**src/rtl/fetch_prefetch_unit.sv**
```systemverilog
// Instruction-fetch stage with an in-order prefetch buffer.
// Pipelined word requests go to imem. Returned {pc, instruction} pairs are queued and handed
// to decode through a valid/ready handshake. A redirect flushes the queue and discards any
// response still outstanding.
module fetch_prefetch_unit #(
    parameter int unsigned     XLEN     = 32,
    parameter int unsigned     DEPTH    = 4,
    parameter int unsigned     MAX_OUT  = 2,
    parameter logic [XLEN-1:0] RESET_PC = '0
) (
    input  logic            clk,
    input  logic            rst,
    input  logic            redirect,
    input  logic [XLEN-1:0] redirect_addr,
    output logic            request,
    output logic [XLEN-1:0] address_out,
    output logic [3:0]      mask,
    output logic            we_re,
    input  logic            valid,
    input  logic [XLEN-1:0] instruction_fetch,
    output logic            inst_valid,
    input  logic            inst_ready,
    output logic [XLEN-1:0] instruction,
    output logic [XLEN-1:0] pc_out,
    output logic [XLEN-1:0] pre_address_pc
);

    localparam int unsigned     PtrW    = $clog2(DEPTH);
    localparam int unsigned     CntW    = PtrW + 1;
    localparam logic [CntW:0]   DepthC  = (CntW + 1)'(DEPTH);
    localparam logic [CntW-1:0] MaxOutC = CntW'(MAX_OUT);

    logic [XLEN-1:0] fetch_pc_q, fetch_pc_d;
    logic [XLEN-1:0] resp_pc_q, resp_pc_d;
    logic [CntW-1:0] count_q, count_d;
    logic [CntW-1:0] inflight_q, inflight_d;
    logic [CntW-1:0] drop_q, drop_d;
    logic [PtrW-1:0] rd_ptr_q, rd_ptr_d;
    logic [PtrW-1:0] wr_ptr_q, wr_ptr_d;

    logic [XLEN-1:0] pc_mem  [DEPTH];
    logic [XLEN-1:0] ins_mem [DEPTH];

    logic            issue;
    logic            push;
    logic            pop;
    logic [XLEN-1:0] target_pc;

    // Low address bits of a redirect target are forced to zero.
    logic unused_addr_lsbs;
    assign unused_addr_lsbs = ^redirect_addr[1:0];
    assign target_pc        = {redirect_addr[XLEN-1:2], 2'b00};

    // Issue credit counts both buffered and in-flight words, so every response has a slot.
    always_comb begin
        issue = !rst && !redirect && (inflight_q < MaxOutC) &&
                (({1'b0, count_q} + {1'b0, inflight_q}) < DepthC);
        push  = valid && (drop_q == '0) && !redirect;
        pop   = inst_valid && inst_ready && !redirect;
    end

    // Next-state for fetch/response PCs, occupancy, credits and stale-response drops.
    always_comb begin
        fetch_pc_d = fetch_pc_q;
        resp_pc_d  = resp_pc_q;
        count_d    = count_q;
        drop_d     = drop_q;
        rd_ptr_d   = rd_ptr_q;
        wr_ptr_d   = wr_ptr_q;
        inflight_d = inflight_q + CntW'(issue) - CntW'(valid);
        if (redirect) begin
            fetch_pc_d = target_pc;
            resp_pc_d  = target_pc;
            count_d    = '0;
            rd_ptr_d   = '0;
            wr_ptr_d   = '0;
            // inflight_q already includes pending drops: every outstanding response
            // becomes stale, minus the one consumed this cycle.
            drop_d     = inflight_q - CntW'(valid);
        end else begin
            if (issue) begin
                fetch_pc_d = fetch_pc_q + XLEN'(4);
            end
            if (push) begin
                resp_pc_d = resp_pc_q + XLEN'(4);
                wr_ptr_d  = wr_ptr_q + PtrW'(1);
            end
            if (pop) begin
                rd_ptr_d = rd_ptr_q + PtrW'(1);
            end
            count_d = count_q + CntW'(push) - CntW'(pop);
            if (valid && (drop_q != '0)) begin
                drop_d = drop_q - CntW'(1);
            end
        end
    end

    // Control state register with synchronous reset.
    always_ff @(posedge clk) begin
        if (rst) begin
            fetch_pc_q <= RESET_PC;
            resp_pc_q  <= RESET_PC;
            count_q    <= '0;
            inflight_q <= '0;
            drop_q     <= '0;
            rd_ptr_q   <= '0;
            wr_ptr_q   <= '0;
        end else begin
            fetch_pc_q <= fetch_pc_d;
            resp_pc_q  <= resp_pc_d;
            count_q    <= count_d;
            inflight_q <= inflight_d;
            drop_q     <= drop_d;
            rd_ptr_q   <= rd_ptr_d;
            wr_ptr_q   <= wr_ptr_d;
        end
    end

    // Buffer storage; contents are only meaningful while counted as occupied.
    always_ff @(posedge clk) begin
        if (push) begin
            pc_mem[wr_ptr_q]  <= resp_pc_q;
            ins_mem[wr_ptr_q] <= instruction_fetch;
        end
    end

    // Outputs: imem request fields and the buffer head.
    always_comb begin
        request        = issue;
        address_out    = fetch_pc_q;
        mask           = 4'b1111;
        we_re          = 1'b0;
        inst_valid     = !rst && (count_q != '0);
        instruction    = ins_mem[rd_ptr_q];
        pc_out         = pc_mem[rd_ptr_q];
        pre_address_pc = pc_mem[rd_ptr_q] + XLEN'(4);
    end

endmodule
```
**config.mk**
```make
export PLATFORM = ihp-sg13g2
export DESIGN_NAME = fetch_prefetch_unit
export DESIGN_NICKNAME = d
export VERILOG_FILES = /design/src/rtl/fetch_prefetch_unit.sv
export SDC_FILE = /design/constraint.sdc
export NUM_CORES = 1
export LEC_CHECK = 0
export BUFFER_PORTS_ARGS = -buffer_cell sg13g2_buf_1
export CORE_UTILIZATION = 50
export DETAILED_ROUTE_END_ITERATION = 16
export PLACE_DENSITY = 0.76
export SLEW_MARGIN = 20
export SYNTH_ARGS = -nofsm -noshare
export SYNTH_HDL_FRONTEND = slang
export SYNTH_SLANG_ARGS = --single-unit
export TNS_END_PERCENT = 50
```
**constraint.sdc**
```tcl
create_clock -name clk -period 3.6 [get_ports clk]
set_clock_uncertainty 0.05 [all_clocks]
set_input_delay 0.54 -clock clk [delete_from_list [all_inputs] [get_ports clk]]
set_output_delay 0.54 -clock clk [all_outputs]
set_load 0.03 [all_outputs]
```
**ihp-sg13g2_excerpts/config.mk**
```make
# Excerpt of ihp-sg13g2/config.mk
# A value set with ?= is a default, which the design's own settings replace.
export DONT_USE_CELLS += \
sg13g2_lgcp_1 \
sg13g2_sighold \
sg13g2_slgcp_1 \
sg13g2_dfrbp_2
export IO_PLACER_V ?= Metal2
export IO_PLACER_H ?= Metal3
export CORE_MARGIN ?= 17.5
export PLACE_DENSITY ?= 0.65
export MIN_ROUTING_LAYER    ?= Metal2
export MAX_ROUTING_LAYER    ?= Metal5
```
**ihp-sg13g2_excerpts/tech.lef**
```lef
# Excerpt of ihp-sg13g2/lef/sg13g2_tech.lef
LAYER Metal1
  TYPE ROUTING ;
  DIRECTION HORIZONTAL ;
  PITCH 0.42 ;
  WIDTH 0.16 ;
END Metal1
LAYER Metal2
  TYPE ROUTING ;
  DIRECTION VERTICAL ;
  PITCH 0.48 ;
  WIDTH 0.20 ;
END Metal2
LAYER Metal3
  TYPE ROUTING ;
  DIRECTION HORIZONTAL ;
  PITCH 0.42 ;
  WIDTH 0.20 ;
END Metal3
LAYER Metal4
  TYPE ROUTING ;
  DIRECTION VERTICAL ;
  PITCH 0.48 ;
  WIDTH 0.20 ;
END Metal4
LAYER Metal5
  TYPE ROUTING ;
  DIRECTION HORIZONTAL ;
  PITCH 0.42 ;
  WIDTH 0.20 ;
END Metal5
# Excerpt of ihp-sg13g2/lef/sg13g2_stdcell.lef
SITE CoreSite
  CLASS CORE ;
  SIZE 0.48 BY 3.78 ;
END CoreSite
```
**ihp-sg13g2_excerpts/setRC.tcl**
```tcl
# Excerpt of ihp-sg13g2/setRC.tcl
# Resistance in kohm and capacitance in pF, per um of wire. Final timing uses extracted values instead.
set_layer_rc -layer Metal2 -resistance 2.53519E-03 -capacitance 1.69121E-04
set_layer_rc -layer Metal3 -resistance 1.54329E-03 -capacitance 1.82832E-04
set_layer_rc -layer Metal4 -resistance 6.31424E-04 -capacitance 1.66454E-04
set_layer_rc -layer Metal5 -resistance 6.84051E-04 -capacitance 8.57431E-05
set_wire_rc -signal -resistance 2.07259E-03 -capacitance 1.73072E-04
set_wire_rc -clock -resistance 2.48603E-03 -capacitance 1.44812E-04
```
**ihp-sg13g2_excerpts/cells.lib**
```liberty
/* Parts of the Liberty data used for synthesis and timing (excerpt, values as in the source).
   Cells: for some kinds of gate, the type with the most instances after synthesis of run 1. Some
   cells of the worst setup path after layout of run 1 are included. Some of that path's arcs have
   their delay table, with only the index points near the path's slews and loads. Where several
   tables fit an arc's edges, the slowest sets its delay; tables that set no delay on this path are
   left out. The other tables are samples, cut to their first index points. Other cells, attributes
   and tables are omitted. */
/* ihp-sg13g2/lib/sg13g2_stdcell_typ_1p20V_25C.lib */
library (sg13g2_stdcell_typ_1p20V_25C) {
  delay_model : table_lookup;
  capacitive_load_unit (1,pf);
  leakage_power_unit : "1pW";
  time_unit : "1ns";
  voltage_unit : "1V";
  nom_temperature : 25;
  nom_voltage : 1.2;
  operating_conditions (sg13g2_stdcell_typ_1p20V_25C) {
    process : 1;
    temperature : 25;
    voltage : 1.2;
  }
  power_lut_template (POWER_7x7ds1) {
    variable_1 : input_transition_time;
    variable_2 : total_output_net_capacitance;
  }
  lu_table_template (TIMING_DELAY_7x7ds1) {
    variable_1 : input_net_transition;
    variable_2 : total_output_net_capacitance;
  }
  power_lut_template (passive_POWER_7x1ds1) {
    variable_1 : input_transition_time;
  }
  cell (sg13g2_buf_1) {
    area : 7.2576;
    cell_leakage_power : 110.317;
    pin (X) {
      direction : "output";
      function : "A";
    }
    pin (A) {
      direction : "input";
      capacitance : 0.00226339;
      rise_capacitance : 0.00229273;
      fall_capacitance : 0.00223405;
    }
  }
  cell (sg13g2_buf_2) {
    area : 9.072;
    pin (X) {
      direction : "output";
      function : "A";
      timing () {
        related_pin : "A";
        timing_sense : positive_unate;
        timing_type : combinational;
        cell_rise (TIMING_DELAY_7x7ds1) {
          index_1 ("0.0186, 0.0966, 0.174, 0.3294");
          index_2 ("0.078, 0.1296");
          values ( \
            "0.169967, 0.241918", \
            "0.20844, 0.280341", \
            "0.234213, 0.306203", \
            "0.272788, 0.344359" \
          );
        }
      }
    }
    pin (A) {
      direction : "input";
      capacitance : 0.00261926;
      rise_capacitance : 0.002663;
      fall_capacitance : 0.00257552;
    }
  }
  cell (sg13g2_dfrbpq_1) {
    area : 48.9888;
    cell_leakage_power : 510.516;
    pin (Q) {
      direction : "output";
      function : "IQ";
      timing () {
        related_pin : "CLK";
        timing_sense : non_unate;
        timing_type : rising_edge;
        cell_rise (TIMING_DELAY_7x7ds1) {
          index_1 ("0.0186, 0.0966");
          index_2 ("0.039, 0.0648, 0.108, 0.18");
          values ( \
            "0.264872, 0.336742, 0.456284, 0.655461", \
            "0.303134, 0.374646, 0.494267, 0.693571" \
          );
        }
      }
    }
    pin (CLK) {
      direction : "input";
      capacitance : 0.00276968;
      rise_capacitance : 0.00296935;
      fall_capacitance : 0.00253673;
      internal_power () {
        rise_power (passive_POWER_7x1ds1) {
          index_1 ("0.0186, 0.0966, 0.174");
          values ( \
            "0.0110468, 0.0106605, 0.0106869" \
          );
        }
      }
    }
    pin (D) {
      direction : "input";
      capacitance : 0.00141962;
      rise_capacitance : 0.00140953;
      fall_capacitance : 0.00142972;
    }
    pin (RESET_B) {
      direction : "input";
      capacitance : 0.00508666;
      rise_capacitance : 0.00509659;
      fall_capacitance : 0.00507838;
    }
    ff (IQ,IQN) {
      clear : "RESET_B'";
      clocked_on : "CLK";
      next_state : "D";
    }
  }
  cell (sg13g2_mux2_1) {
    area : 18.144;
    cell_leakage_power : 246.339;
    pin (X) {
      direction : "output";
      function : "(!S*A0)+(S*A1)";
      internal_power () {
        related_pin : "S";
        rise_power (POWER_7x7ds1) {
          index_1 ("0.0186, 0.0966");
          index_2 ("0.001, 0.0234");
          values ( \
            "0.00907677, 0.00945737", \
            "0.00898543, 0.00934673" \
          );
        }
      }
    }
    pin (A0) {
      direction : "input";
      capacitance : 0.00278055;
      rise_capacitance : 0.00282301;
      fall_capacitance : 0.00273808;
    }
    pin (A1) {
      direction : "input";
      capacitance : 0.00288461;
      rise_capacitance : 0.0029269;
      fall_capacitance : 0.00284232;
    }
    pin (S) {
      direction : "input";
      capacitance : 0.00505031;
      rise_capacitance : 0.00509659;
      fall_capacitance : 0.00500403;
    }
  }
  cell (sg13g2_mux4_1) {
    area : 38.1024;
    pin (X) {
      direction : "output";
      function : "(A0*(!S0*!S1))+(A1*(S0*!S1))+(A2*(!S0*S1))+(A3*(S0*S1))";
      timing () {
        related_pin : "S0";
        timing_sense : positive_unate;
        timing_type : combinational;
        when : "(!A2 * A3 * S1)";
        cell_rise (TIMING_DELAY_7x7ds1) {
          index_1 ("0.174, 0.3294");
          index_2 ("0.001, 0.0234, 0.039");
          values ( \
            "0.187564, 0.270084, 0.315357", \
            "0.230923, 0.317411, 0.362997" \
          );
        }
      }
    }
    pin (A0) {
      direction : "input";
      capacitance : 0.0027824;
      rise_capacitance : 0.00282588;
      fall_capacitance : 0.00273892;
    }
    pin (A1) {
      direction : "input";
      capacitance : 0.00275974;
      rise_capacitance : 0.00280055;
      fall_capacitance : 0.00271894;
    }
    pin (A2) {
      direction : "input";
      capacitance : 0.00278105;
      rise_capacitance : 0.0028228;
      fall_capacitance : 0.0027393;
    }
    pin (A3) {
      direction : "input";
      capacitance : 0.00284281;
      rise_capacitance : 0.00288339;
      fall_capacitance : 0.00280222;
    }
    pin (S0) {
      direction : "input";
      capacitance : 0.00824878;
      rise_capacitance : 0.00983066;
      fall_capacitance : 0.0066669;
    }
    pin (S1) {
      direction : "input";
      capacitance : 0.00501805;
      rise_capacitance : 0.0050733;
      fall_capacitance : 0.0049628;
    }
  }
  cell (sg13g2_nor3_2) {
    area : 16.3296;
    pin (Y) {
      direction : "output";
      function : "!(A+B+C)";
      timing () {
        related_pin : "B";
        timing_sense : negative_unate;
        timing_type : combinational;
        cell_rise (TIMING_DELAY_7x7ds1) {
          index_1 ("0.174, 0.3294");
          index_2 ("0.001, 0.0468");
          values ( \
            "0.103805, 0.324675", \
            "0.121817, 0.374676" \
          );
        }
      }
    }
    pin (A) {
      direction : "input";
      capacitance : 0.00575969;
      rise_capacitance : 0.00569391;
      fall_capacitance : 0.00582547;
    }
    pin (B) {
      direction : "input";
      capacitance : 0.0057518;
      rise_capacitance : 0.00575015;
      fall_capacitance : 0.00575344;
    }
    pin (C) {
      direction : "input";
      capacitance : 0.00557185;
      rise_capacitance : 0.00574315;
      fall_capacitance : 0.00540054;
    }
  }
}
```
# Use of the excerpt's cells after synthesis of run 1
# synth_cells_by_type
cell_type	count	area_um2
dfrbpq_1	323	15823.4
mux2_1	259	4699.3
buf_1	92	667.7
mux4_1	61	2324.2
buf_2	29	263.1
nor3_2	2	32.7
other types (29)	494	5014.6
all cells	1260	28825.0

# Worst setup path after layout of run 1, arc by arc
# Loads are pin plus wire capacitance. Wire resistance can move a delay away from a plain table lookup.
# layout_launch
path_type	register -> output
launch_clock_arrival_ns	0.3207
# layout_path_arcs
cell_type	pins	edges	input_wire_delay_ns	input_slew_ns	output_load_pF	cell_delay_ns	out_arrival_ns
dfrbpq_1	CLK -> Q	rise -> rise	0.0000	0.0250	0.0834	0.3900	0.7107
buf_1	A -> X	rise -> rise	0.0023	0.3400	0.0294	0.2207	0.9338
buf_2	A -> X	rise -> rise	0.0003	0.1271	0.1002	0.2483	1.1824
mux4_1	S0 -> X	rise -> rise	0.0022	0.2094	0.0230	0.2790	1.4636
nand4_1	C -> Y	rise -> fall	0.0004	0.1119	0.0116	0.1957	1.6596
nor3_1	C -> Y	fall -> rise	0.0001	0.1671	0.0089	0.1718	1.8315
nand4_1	C -> Y	rise -> fall	0.0001	0.1607	0.0273	0.3393	2.1709
nor3_2	B -> Y	fall -> rise	0.0005	0.3232	0.0182	0.2156	2.3870
xor2_1	B -> X	rise -> rise	0.0005	0.1738	0.0105	0.1827	2.5703
buf_1	A -> X	rise -> rise	0.0002	0.1145	0.0336	0.1823	2.7528
# layout_path_end
t_arrival_ns	2.7533
required_ns	3.0100
path_slack_ns	0.2567

==> flow_metrics.env, run 1 <==
export IMPL_min_period_over_period=0.929
export IMPL_diodes=0
export IMPL_grt_usage=0.0907
export IMPL_path_class="reg2out"
export IMPL_status="finished, final reports clean"
export IMPL_syn2layout_area_growth_pct=20.3
export IMPL_drcViolationCount=0
export IMPL_crit_reg2reg_launch="drop_q[0]$_SDFFE_PP0P_"
export IMPL_slew_violations=0
export IMPL_fin_setup_tns_ps=0
export IMPL_yosys_area_top_type="dfrbpq_1"
export IMPL_yosysWarningCount=1
export IMPL_grt_max_degree=9
export IMPL_irDropWorstVdd_mv=14.0
export IMPL_endpoint_kind="primary output"
export IMPL_critical_path_arrival_ps=2750
export IMPL_leakage_nw=1630
export IMPL_fin_nets=1876
export IMPL_slew_headroom=0.742
export IMPL_cts_tree="done"
export IMPL_die_w_um=275
export IMPL_grt_pass1_vias=11400
export IMPL_ys_seq_elements=323
export IMPL_synth_top_area_share=0.549
export IMPL_cts_num_sinks=323
export IMPL_regArea_sq_um=15800
export IMPL_root_buffer="buf_8"
export IMPL_dr_pass1_iters=4
export IMPL_critPathMaxStageDelay_ps=390
export IMPL_fanout_violations=0
export IMPL_htreeDepth=3
export IMPL_setup_worst_path_start_class="flip-flop"
export IMPL_hold_class="reg2reg"
export IMPL_dp_hpwl_um=41100
export IMPL_core_area_sq_um=57000
export IMPL_seq_area_frac_synth=0.549
export IMPL_grt_first_pass_wirelength_um=81500
export IMPL_grt_overflow=0
export IMPL_numPlacedInstances=1755
export IMPL_required_ps=3010
export IMPL_cts_buffers_inserted=50
export IMPL_start_util=0.505
export IMPL_syn_inst=1260
export IMPL_hold_start="ins_mem[0][16]$_DFFE_PP_"
export IMPL_wl_per_cell_um=29.2
export IMPL_drtIter0Drc=457
export IMPL_postCtsHoldBufs=0
export IMPL_finalWirelength_um=53000
export IMPL_postRouteAntennaNets=0
export IMPL_maxCapViolations=0
export IMPL_rsz0062_at_grt="no"
export IMPL_filler_cell_count=2723
export IMPL_port_buffers=190
export IMPL_syn_area_sq_um=28800
export IMPL_avgSynthCellArea_sq_um=22.9
export IMPL_clk_pin_slew_ps=20
export IMPL_path_cells="buf_1 -> buf_2 -> mux4_1 -> nand4_1 -> nor3_1 -> nand4_1 -> nor3_2 -> xor2_1 -> buf_1"
export IMPL_nWellTaps=0
export IMPL_finalSetupViolCount=0
export IMPL_clk_path_buf_depth=3
export IMPL_route_vias_total=10500
export IMPL_multiInputGateArea_sq_um=11800
export IMPL_crit_slowest_cell="dfrbpq_1"
export IMPL_ys_top_cells_by_area="dfrbpq_1 55%, mux2_1 16%, mux4_1 8.1%"
export IMPL_min_period_ps=3340
export IMPL_io_pins=204
export IMPL_fmax_ghz=0.299
export IMPL_holdWs_ps=264
export IMPL_ys_flop_type="dfrbpq_1"
export IMPL_yosys_cell_types_count=35
export IMPL_hold_viol_final=0
export IMPL_crit_path_max_fanout=8
export IMPL_gp_congestion=0.551
export IMPL_via_per_inst=5.80
export IMPL_drive_gt1_frac=0.0419
export IMPL_clock_latency_ps=320
export IMPL_tightest_slew_ps=648
export IMPL_placementRows=63
export IMPL_die_h_um=275
export IMPL_fin_cells=1813
export IMPL_dieArea_sq_um=75700
export IMPL_antenna_found_initial=0
export IMPL_power_density_nw_per_um2=294
export IMPL_postCtsSetupBuffers=0
-- logic make-up after synthesis --
logic type	Yosys count	share of synthesized area
simple gates	279	0.0879
compound gates	123	0.0411
buf+inv	143	0.0427
mux	320	0.244
xor+xnor	70	0.0352
other cells	2	0.000504
flops	323	0.549
-- cells in the mapped netlist, types with 2 or more instances --
cell type  instances
dfrbpq_1         323
mux2_1           259
buf_1             92
nand2_1           63
mux4_1            61
a21oi_1           56
nor2_1            52
o21ai_1           45
nand3_1           40
xor2_1            36
and2_1            35
xnor2_1           34
buf_2             29
nor3_1            24
nand4_1           18
inv_1             14
a22oi_1           11
and4_1            11
and3_1             8
nand2b_1           8
a21o_1             6
a221oi_1           5
buf_8              5
nor2b_1            4
nor4_2             4
or2_1              4
buf_16             2
nand3b_1           2
nor3_2             2
or4_1              2
-- cell type report --
type                       count  share of cell area
sequential                   323               0.456
multi-input combinational    792               0.339
clock buffer                  58              0.0702
tie                          334              0.0699
timing repair buffer         292              0.0622
inverter                      14             0.00220
-- per-layer routing --
metal   global-route usage  wire (um)  vias to the layer above
Metal1                   -          -                     5573
Metal2               0.212      27200                     4804
Metal4                   0        625                        3
Metal5                   0         12                        -
Metal3               0.155      25200                      132
-- flip-flops by register name, indices dropped and copies added, names as in the netlist, named ones only --
name	count
address_out	30
count_q	3
drop_q	3
inflight_q	3
ins_mem	128
pc_mem	120
rd_ptr_q	2
resp_pc_q	30
wr_ptr_q	2
-- power breakdown --
group          internal [mW]  switching (mW)  total [mW]
registers               5.47           0.183        5.65
clock network           2.15            1.08        3.23
logic                  0.561           0.749        1.31
total                   8.17            2.01        10.2
-- placed cells by master, fill, tap and decap left out, types with 35 or more instances in the layout --
master and instances:
mux2_1 259, nor2_1 52, and2_1 35, nand3_1 40, o21ai_1 45, buf_1 281, xor2_1 36, nand2_1 63
a21oi_1 56, mux4_1 61, buf_16 49, tiehi 327, dfrbpq_1 323
-- critical path, delay by kind of cell, from the launching register on --
family | cells | cell delay, ps
xor+xnor | 1 | 180
mux | 1 | 280
flops | 1 | 390
buf+inv | 3 | 650
simple gates | 4 | 930
-- metrics by stage --
stage          power (mW)  setup slack [ps]  cell area (sq um)  utilization
5_1_grt              10.5              9.94              34700        0.608
3_5_place_dp         7.00               418              32200        0.565
4_1_cts              10.2              52.0              34700        0.608
2_1_floorplan        6.60              1240              31200            -
3_3_place_gp         6.96               449              32200        0.565
6_report             10.2               257              34700        0.608
-- what timing repair did --
action,CTS,global route
endpoints found under the setup margin,0,1
endpoints found under the hold margin,0,0
resized for setup,0,1
-- final timing paths --
path                                                  to  slack [ps]  cells after the start
worst min-delay path            ins_mem[0][16]$_DFFE_PP_         260                      1
worst min register to register  ins_mem[0][16]$_DFFE_PP_         260                      1
worst max-delay path                  pre_address_pc[31]         260                      9
worst max register to register  ins_mem[0][24]$_DFFE_PP_        1280                      8
No activity file was read; power rests on OpenSTA's default activity.
==> run 2: changes to the inputs <==
==> constraint.sdc (replaced) <==
create_clock -name clk -period 3.6 [get_ports clk]
set_clock_uncertainty 0.05 [all_clocks]
set_input_delay 0.9 -clock clk [delete_from_list [all_inputs] [get_ports clk]]
set_output_delay 0.9 -clock clk [all_outputs]
set_load 0.03 [all_outputs]
==> run 2 against run 1 <==
  * Power rose by 0.24%
  * Clock power barely moved
  * Cell area rose by 0.27%
  * Final cell count rose by 0.55%
  * Global-route usage barely moved
  * Via count fell by 0.27%
  * Sequential power barely moved
  * Fmax fell by 0.87%
  * Register-to-register slack improved by 230 ps
==> flow_metrics.env, run 2 (synthesized netlist as in run 1, its figures left out) <==
export IMPL_status="finished, final reports clean"
export IMPL_r2r_end="ins_mem[0][3]$_DFFE_PP_"
export IMPL_fmax_ghz=0.297
export IMPL_crit_path_max_fanout=7
export IMPL_filler_cell_count=2735
export IMPL_leakage_nw=1620
export IMPL_holdWs_ps=264
export IMPL_finalWirelength_um=53800
export IMPL_setup_ws_ps=227
export IMPL_htreeDepth=3
export IMPL_route_vias_total=10500
export IMPL_power_density_nw_per_um2=294
export IMPL_drtIter0Drc=430
export IMPL_largest_reg_flops=128
export IMPL_clock_latency_ps=330
export IMPL_crit_reg2reg_launch="drop_q[0]$_SDFFE_PP0P_"
export IMPL_antenna_found_initial=0
export IMPL_fin_util=0.610
export IMPL_final_cell_mix="327 x tiehi, 322 x dfrbpq_1, 290 x buf_1"
export IMPL_min_period_over_period=0.937
export IMPL_required_ps=2650
export IMPL_fin_setup_tns_ps=0
export IMPL_die_h_um=275
export IMPL_finalSetupViolCount=0
export IMPL_dr_pass1_iters=4
export IMPL_dp_hpwl_um=41600
export IMPL_cts_num_sinks=323
export IMPL_grt_overflow=0
export IMPL_ff2ff_setup_slack_ps=1510
export IMPL_critical_path_arrival_ps=2420
export IMPL_clk_path_buf_depth=3
export IMPL_gp_congestion=0.547
export IMPL_regMostFlops="ins_mem"
export IMPL_start_util=0.505
export IMPL_endpoint_kind="primary output"
export IMPL_grt_pass1_vias=11400
export IMPL_hold_viol_final=0
export IMPL_hold_start="pc_mem[0][28]$_DFFE_PP_"
export IMPL_layout_commonest_cell="tiehi"
export IMPL_grt_first_pass_wirelength_um=81600
export IMPL_fanout_violations=0
export IMPL_power_mw=10.2
export IMPL_fin_nets=1886
export IMPL_worstHoldPathCells=1
export IMPL_die_w_um=275
export IMPL_rsz0062_at_grt="no"
export IMPL_syn2layout_area_growth_pct=20.6
export IMPL_drcViolationCount=0
export IMPL_drive_gt1_frac=0.0428
export IMPL_io_pins=204
export IMPL_maxCapViolations=0
export IMPL_root_buffer="buf_8"
export IMPL_r2r_cells=8
export IMPL_dieArea_sq_um=75700
export IMPL_slew_violations=0
export IMPL_min_period_ps=3370
export IMPL_core_area_sq_um=57000
export IMPL_setup_worst_path_start_class="flip-flop"
export IMPL_hold_class="reg2reg"
export IMPL_path_class="reg2out"
export IMPL_wl_per_cell_um=29.5
export IMPL_postRouteAntennaNets=0
export IMPL_dp_slack_ps=132
export IMPL_grt_max_degree=9
export IMPL_diodes=0
export IMPL_holdPathEnd="pc_mem[0][28]$_DFFE_PP_"
export IMPL_cts_buffers_inserted=50
export IMPL_reg_largest_list="ins_mem: 128 flops, pc_mem: 120 flops"
export IMPL_placementRows=63
export IMPL_slew_headroom=0.770
export IMPL_tightest_slew_ps=577
export IMPL_irDropWorstVdd_mv=3.95
export IMPL_cts_tree="done"
export IMPL_nWellTaps=0
export IMPL_postCtsHoldBufs=0
export IMPL_port_buffers=190
export IMPL_grt_usage=0.0906
export IMPL_via_per_inst=5.75
export IMPL_clk_pin_slew_ps=30
==> run 2: cell type report <==
cell class	count	area (sq um)	area share
Sequential cell	323	15800	0.455
Multi-Input combinational cell	792	11800	0.338
Clock buffer	58	2430	0.0700
Tie cell	334	2420	0.0697
Timing Repair Buffer	302	2250	0.0646
Inverter	14	76.2	0.00219
==> run 2: what timing repair did <==
action / 4_1_cts / 5_1_grt
setup endpoints to repair: 1 / 6
pin swaps: 1 / 0
setup buffers: 1 / 0
gates resized for setup: 1 / 3
==> run 2: power breakdown <==
part,switching [mW],internal [mW]
sequential,0.190,5.47
combinational,0.757,0.563
clock,1.09,2.15
total,2.04,8.18
==> run 2: through the flow <==
stage | instances | area (sq um)
floorplan | 1592 | 31200
global placement | 1764 | 32300
detailed placement | 1764 | 32300
CTS | 1823 | 34800
global route | 1823 | 34800
finish | 1823 | 34800
==> run 2: worst max-delay path, cell delays in order, from the launching register on <==
cell and delay, ps:
dfrbpq_2 270, buf_1 270, mux4_1 300, and4_1 190, nand4_1 300, nor2_1 300, nand3_1 170, xnor2_1 120
buf_1 180
==> run 2: worst max path at each step <==
stage	from	end	slack [ps]	depth (start not counted)
floorplan	flip-flop	pre_address_pc[31]	880	9
global placement	flip-flop	pre_address_pc[31]	140	10
detailed placement	flip-flop	pre_address_pc[31]	130	10
CTS	flip-flop	pre_address_pc[31]	50	10
global route	flip-flop	pre_address_pc[31]	3	8
finish	flip-flop	pre_address_pc[21]	230	8
==> run 2: metal layers <==
metal   part of all wire  routed length [um]  track usage
Metal2              0.51               27400        0.214
Metal3              0.47               25300        0.153
Metal5           0.00030                  16            0
Metal4             0.019                1020      0.00113
==> run 3: changes to the inputs <==
- CORE_MARGIN: default -> 20
- clock period: 3.6 -> 3.2 ns (I/O delays scaled with it)
==> run 3 against run 2 <==
  * Worst setup slack worse by 43 ps
  * Non-clock buffer count is 18 higher
  * Count of clock-buffer cells in the layout did not move
  * Sequential share of layout area fell by 0.28 points
  * Register-to-register slack lost 330 ps
  * Clock power is 12% higher
  * Largest cell class unchanged
  * Die area up 3.7%
  * Core utilization increased by 1.4 points
  * First-iteration DRC count up 8.4%
  * Critical path type unchanged
  * Global-route usage down 0.16 points
==> flow_metrics.env, run 3 (synthesized netlist as in run 1, its figures left out) <==
export IMPL_fin_util=0.623
export IMPL_postCtsHoldBufs=0
export IMPL_layout_commonest_cell="tiehi"
export IMPL_cts_buffers_inserted=50
export IMPL_r2r_cells=8
export IMPL_grt_first_pass_wirelength_um=82000
export IMPL_fin_setup_tns_ps=0
export IMPL_multiInputGateArea_sq_um=11800
export IMPL_largest_reg_flops=128
export IMPL_wl_per_cell_um=29.5
export IMPL_dieArea_sq_um=78500
export IMPL_place_area_sq_um=32400
export IMPL_placementRows=62
export IMPL_tightest_slew_ps=439
export IMPL_drt_metal2_wl_um=27900
export IMPL_clk_path_buf_depth=3
export IMPL_slew_headroom=0.825
export IMPL_maxCapViolations=0
export IMPL_leakage_nw=1550
export IMPL_fanout_violations=0
export IMPL_drive_gt1_frac=0.0543
export IMPL_clk_pin_slew_ps=30
export IMPL_filler_cell_count=2652
export IMPL_fin_cells=1841
export IMPL_cts_num_sinks=323
export IMPL_path_class="reg2out"
export IMPL_grt_usage=0.0890
export IMPL_start_util=0.514
export IMPL_endpoint_kind="primary output"
export IMPL_hold_viol_final=0
export IMPL_numPlacedInstances=1764
export IMPL_drtIter0Drc=466
export IMPL_final_cell_mix="327 x tiehi, 321 x dfrbpq_1, 290 x buf_1"
export IMPL_critPathMaxStageDelay_ps=240
export IMPL_finalSetupViolCount=0
export IMPL_wl_metal4_um=763
export IMPL_min_period_over_period=0.942
export IMPL_hold_class="reg2reg"
export IMPL_diodes=0
export IMPL_route_vias_total=10500
export IMPL_dp_slack_ps=-21.2
export IMPL_required_ps=2350
export IMPL_r2r_end="ins_mem[0][26]$_DFFE_PP_"
export IMPL_fmax_ghz=0.332
export IMPL_crit_path_max_fanout=8
export IMPL_grt_max_degree=9
export IMPL_via_per_inst=5.72
export IMPL_hold_start="pc_mem[1][27]$_DFFE_PP_"
export IMPL_htreeDepth=3
export IMPL_holdWs_ps=263
export IMPL_regArea_sq_um=15800
export IMPL_power_density_nw_per_um2=328
export IMPL_grt_overflow=0
export IMPL_dr_pass1_iters=5
export IMPL_status="finished, final reports clean"
export IMPL_finalWirelength_um=54300
export IMPL_port_buffers=190
export IMPL_wl_metal3_um=25600
export IMPL_reg_largest_list="ins_mem: 128 flops, pc_mem: 120 flops"
export IMPL_io_pins=204
export IMPL_root_buffer="buf_8"
export IMPL_stdcell_area_sq_um=35000
export IMPL_power_mw=11.5
export IMPL_die_h_um=280
export IMPL_crit_slowest_cell="dfrbpq_2"
export IMPL_gp_congestion=0.555
export IMPL_syn2layout_area_growth_pct=21.4
export IMPL_grt_pass1_vias=11400
export IMPL_fin_nets=1904
export IMPL_critical_path_arrival_ps=2170
export IMPL_postRouteAntennaNets=0
export IMPL_path_cells="buf_8 -> buf_2 -> buf_1 -> mux4_1 -> nand4_1 -> nor3_2 -> nand4_1 -> buf_2 -> nor3_2 -> xor2_1 -> buf_2"
export IMPL_setup_ws_ps=184
export IMPL_path_common_cell="buf_2"
export IMPL_antenna_found_initial=0
export IMPL_die_w_um=280
export IMPL_nWellTaps=0
export IMPL_dp_hpwl_um=41900
export IMPL_crit_reg2reg_launch="drop_q[0]$_SDFFE_PP0P_"
export IMPL_worstHoldPathCells=1
export IMPL_clock_latency_ps=330
export IMPL_holdPathEnd="pc_mem[1][27]$_DFFE_PP_"
export IMPL_cts_tree="done"
export IMPL_min_period_ps=3020
export IMPL_irDropWorstVdd_mv=4.48
export IMPL_core_area_sq_um=56100
export IMPL_slew_violations=0
export IMPL_regMostFlops="ins_mem"
export IMPL_setup_worst_path_start_class="flip-flop"
export IMPL_drcViolationCount=0
export IMPL_ff2ff_setup_slack_ps=1180
run 3: cell types whose count changed in the layout (fill, tap and decap cells not counted), sizes merged:
| cell | change |
|---|---|
| buf | +18 |
run 3: layer usage:
| metal | up-vias | GRT usage | share of wire |
|---|---|---|---|
| Metal4 | 0 | 0.000824 | 0.014 |
| Metal3 | 136 | 0.151 | 0.47 |
| Metal2 | 4773 | 0.210 | 0.51 |
| Metal5 | - | 0 | 0 |
| Metal1 | 5619 | - | - |
run 3: how the worst max path moves through the flow:
stage	start	end	slack (ps)
after floorplan	flip-flop	pre_address_pc[31]	580
after global placement	flip-flop	pre_address_pc[31]	-4
after detailed placement	flip-flop	pre_address_pc[31]	-20
after CTS	flip-flop	pre_address_pc[31]	6
after global routing	flip-flop	pre_address_pc[31]	-8
final	flip-flop	pre_address_pc[31]	180
run 3: worst max-delay path: cells and delay by family (launching register included):
kind          cells  cell delay [ps]
simple gates      4              630
buf+inv           5              630
xor+xnor          1              180
flops             1              240
mux               1              180
run 3: cell type report:
type	instances	area share
clock buffer	58	0.0696
inverter	14	0.00218
multi-input combinational	792	0.337
sequential	323	0.452
tie	334	0.0693
timing repair buffer	320	0.0702
run 3: what timing repair did:
action	4_1_cts	5_1_grt
setup buffers	2	17
pin swaps	1	3
endpoints found under the setup margin	15	4
gates resized for setup	5	7
endpoints found under the hold margin	0	0
run 3: power breakdown:
group / internal, mW / total, mW / switching (mW)
registers: 6.15 / 6.36 / 0.209
clock network: 2.42 / 3.63 / 1.21
logic: 0.646 / 1.50 / 0.858
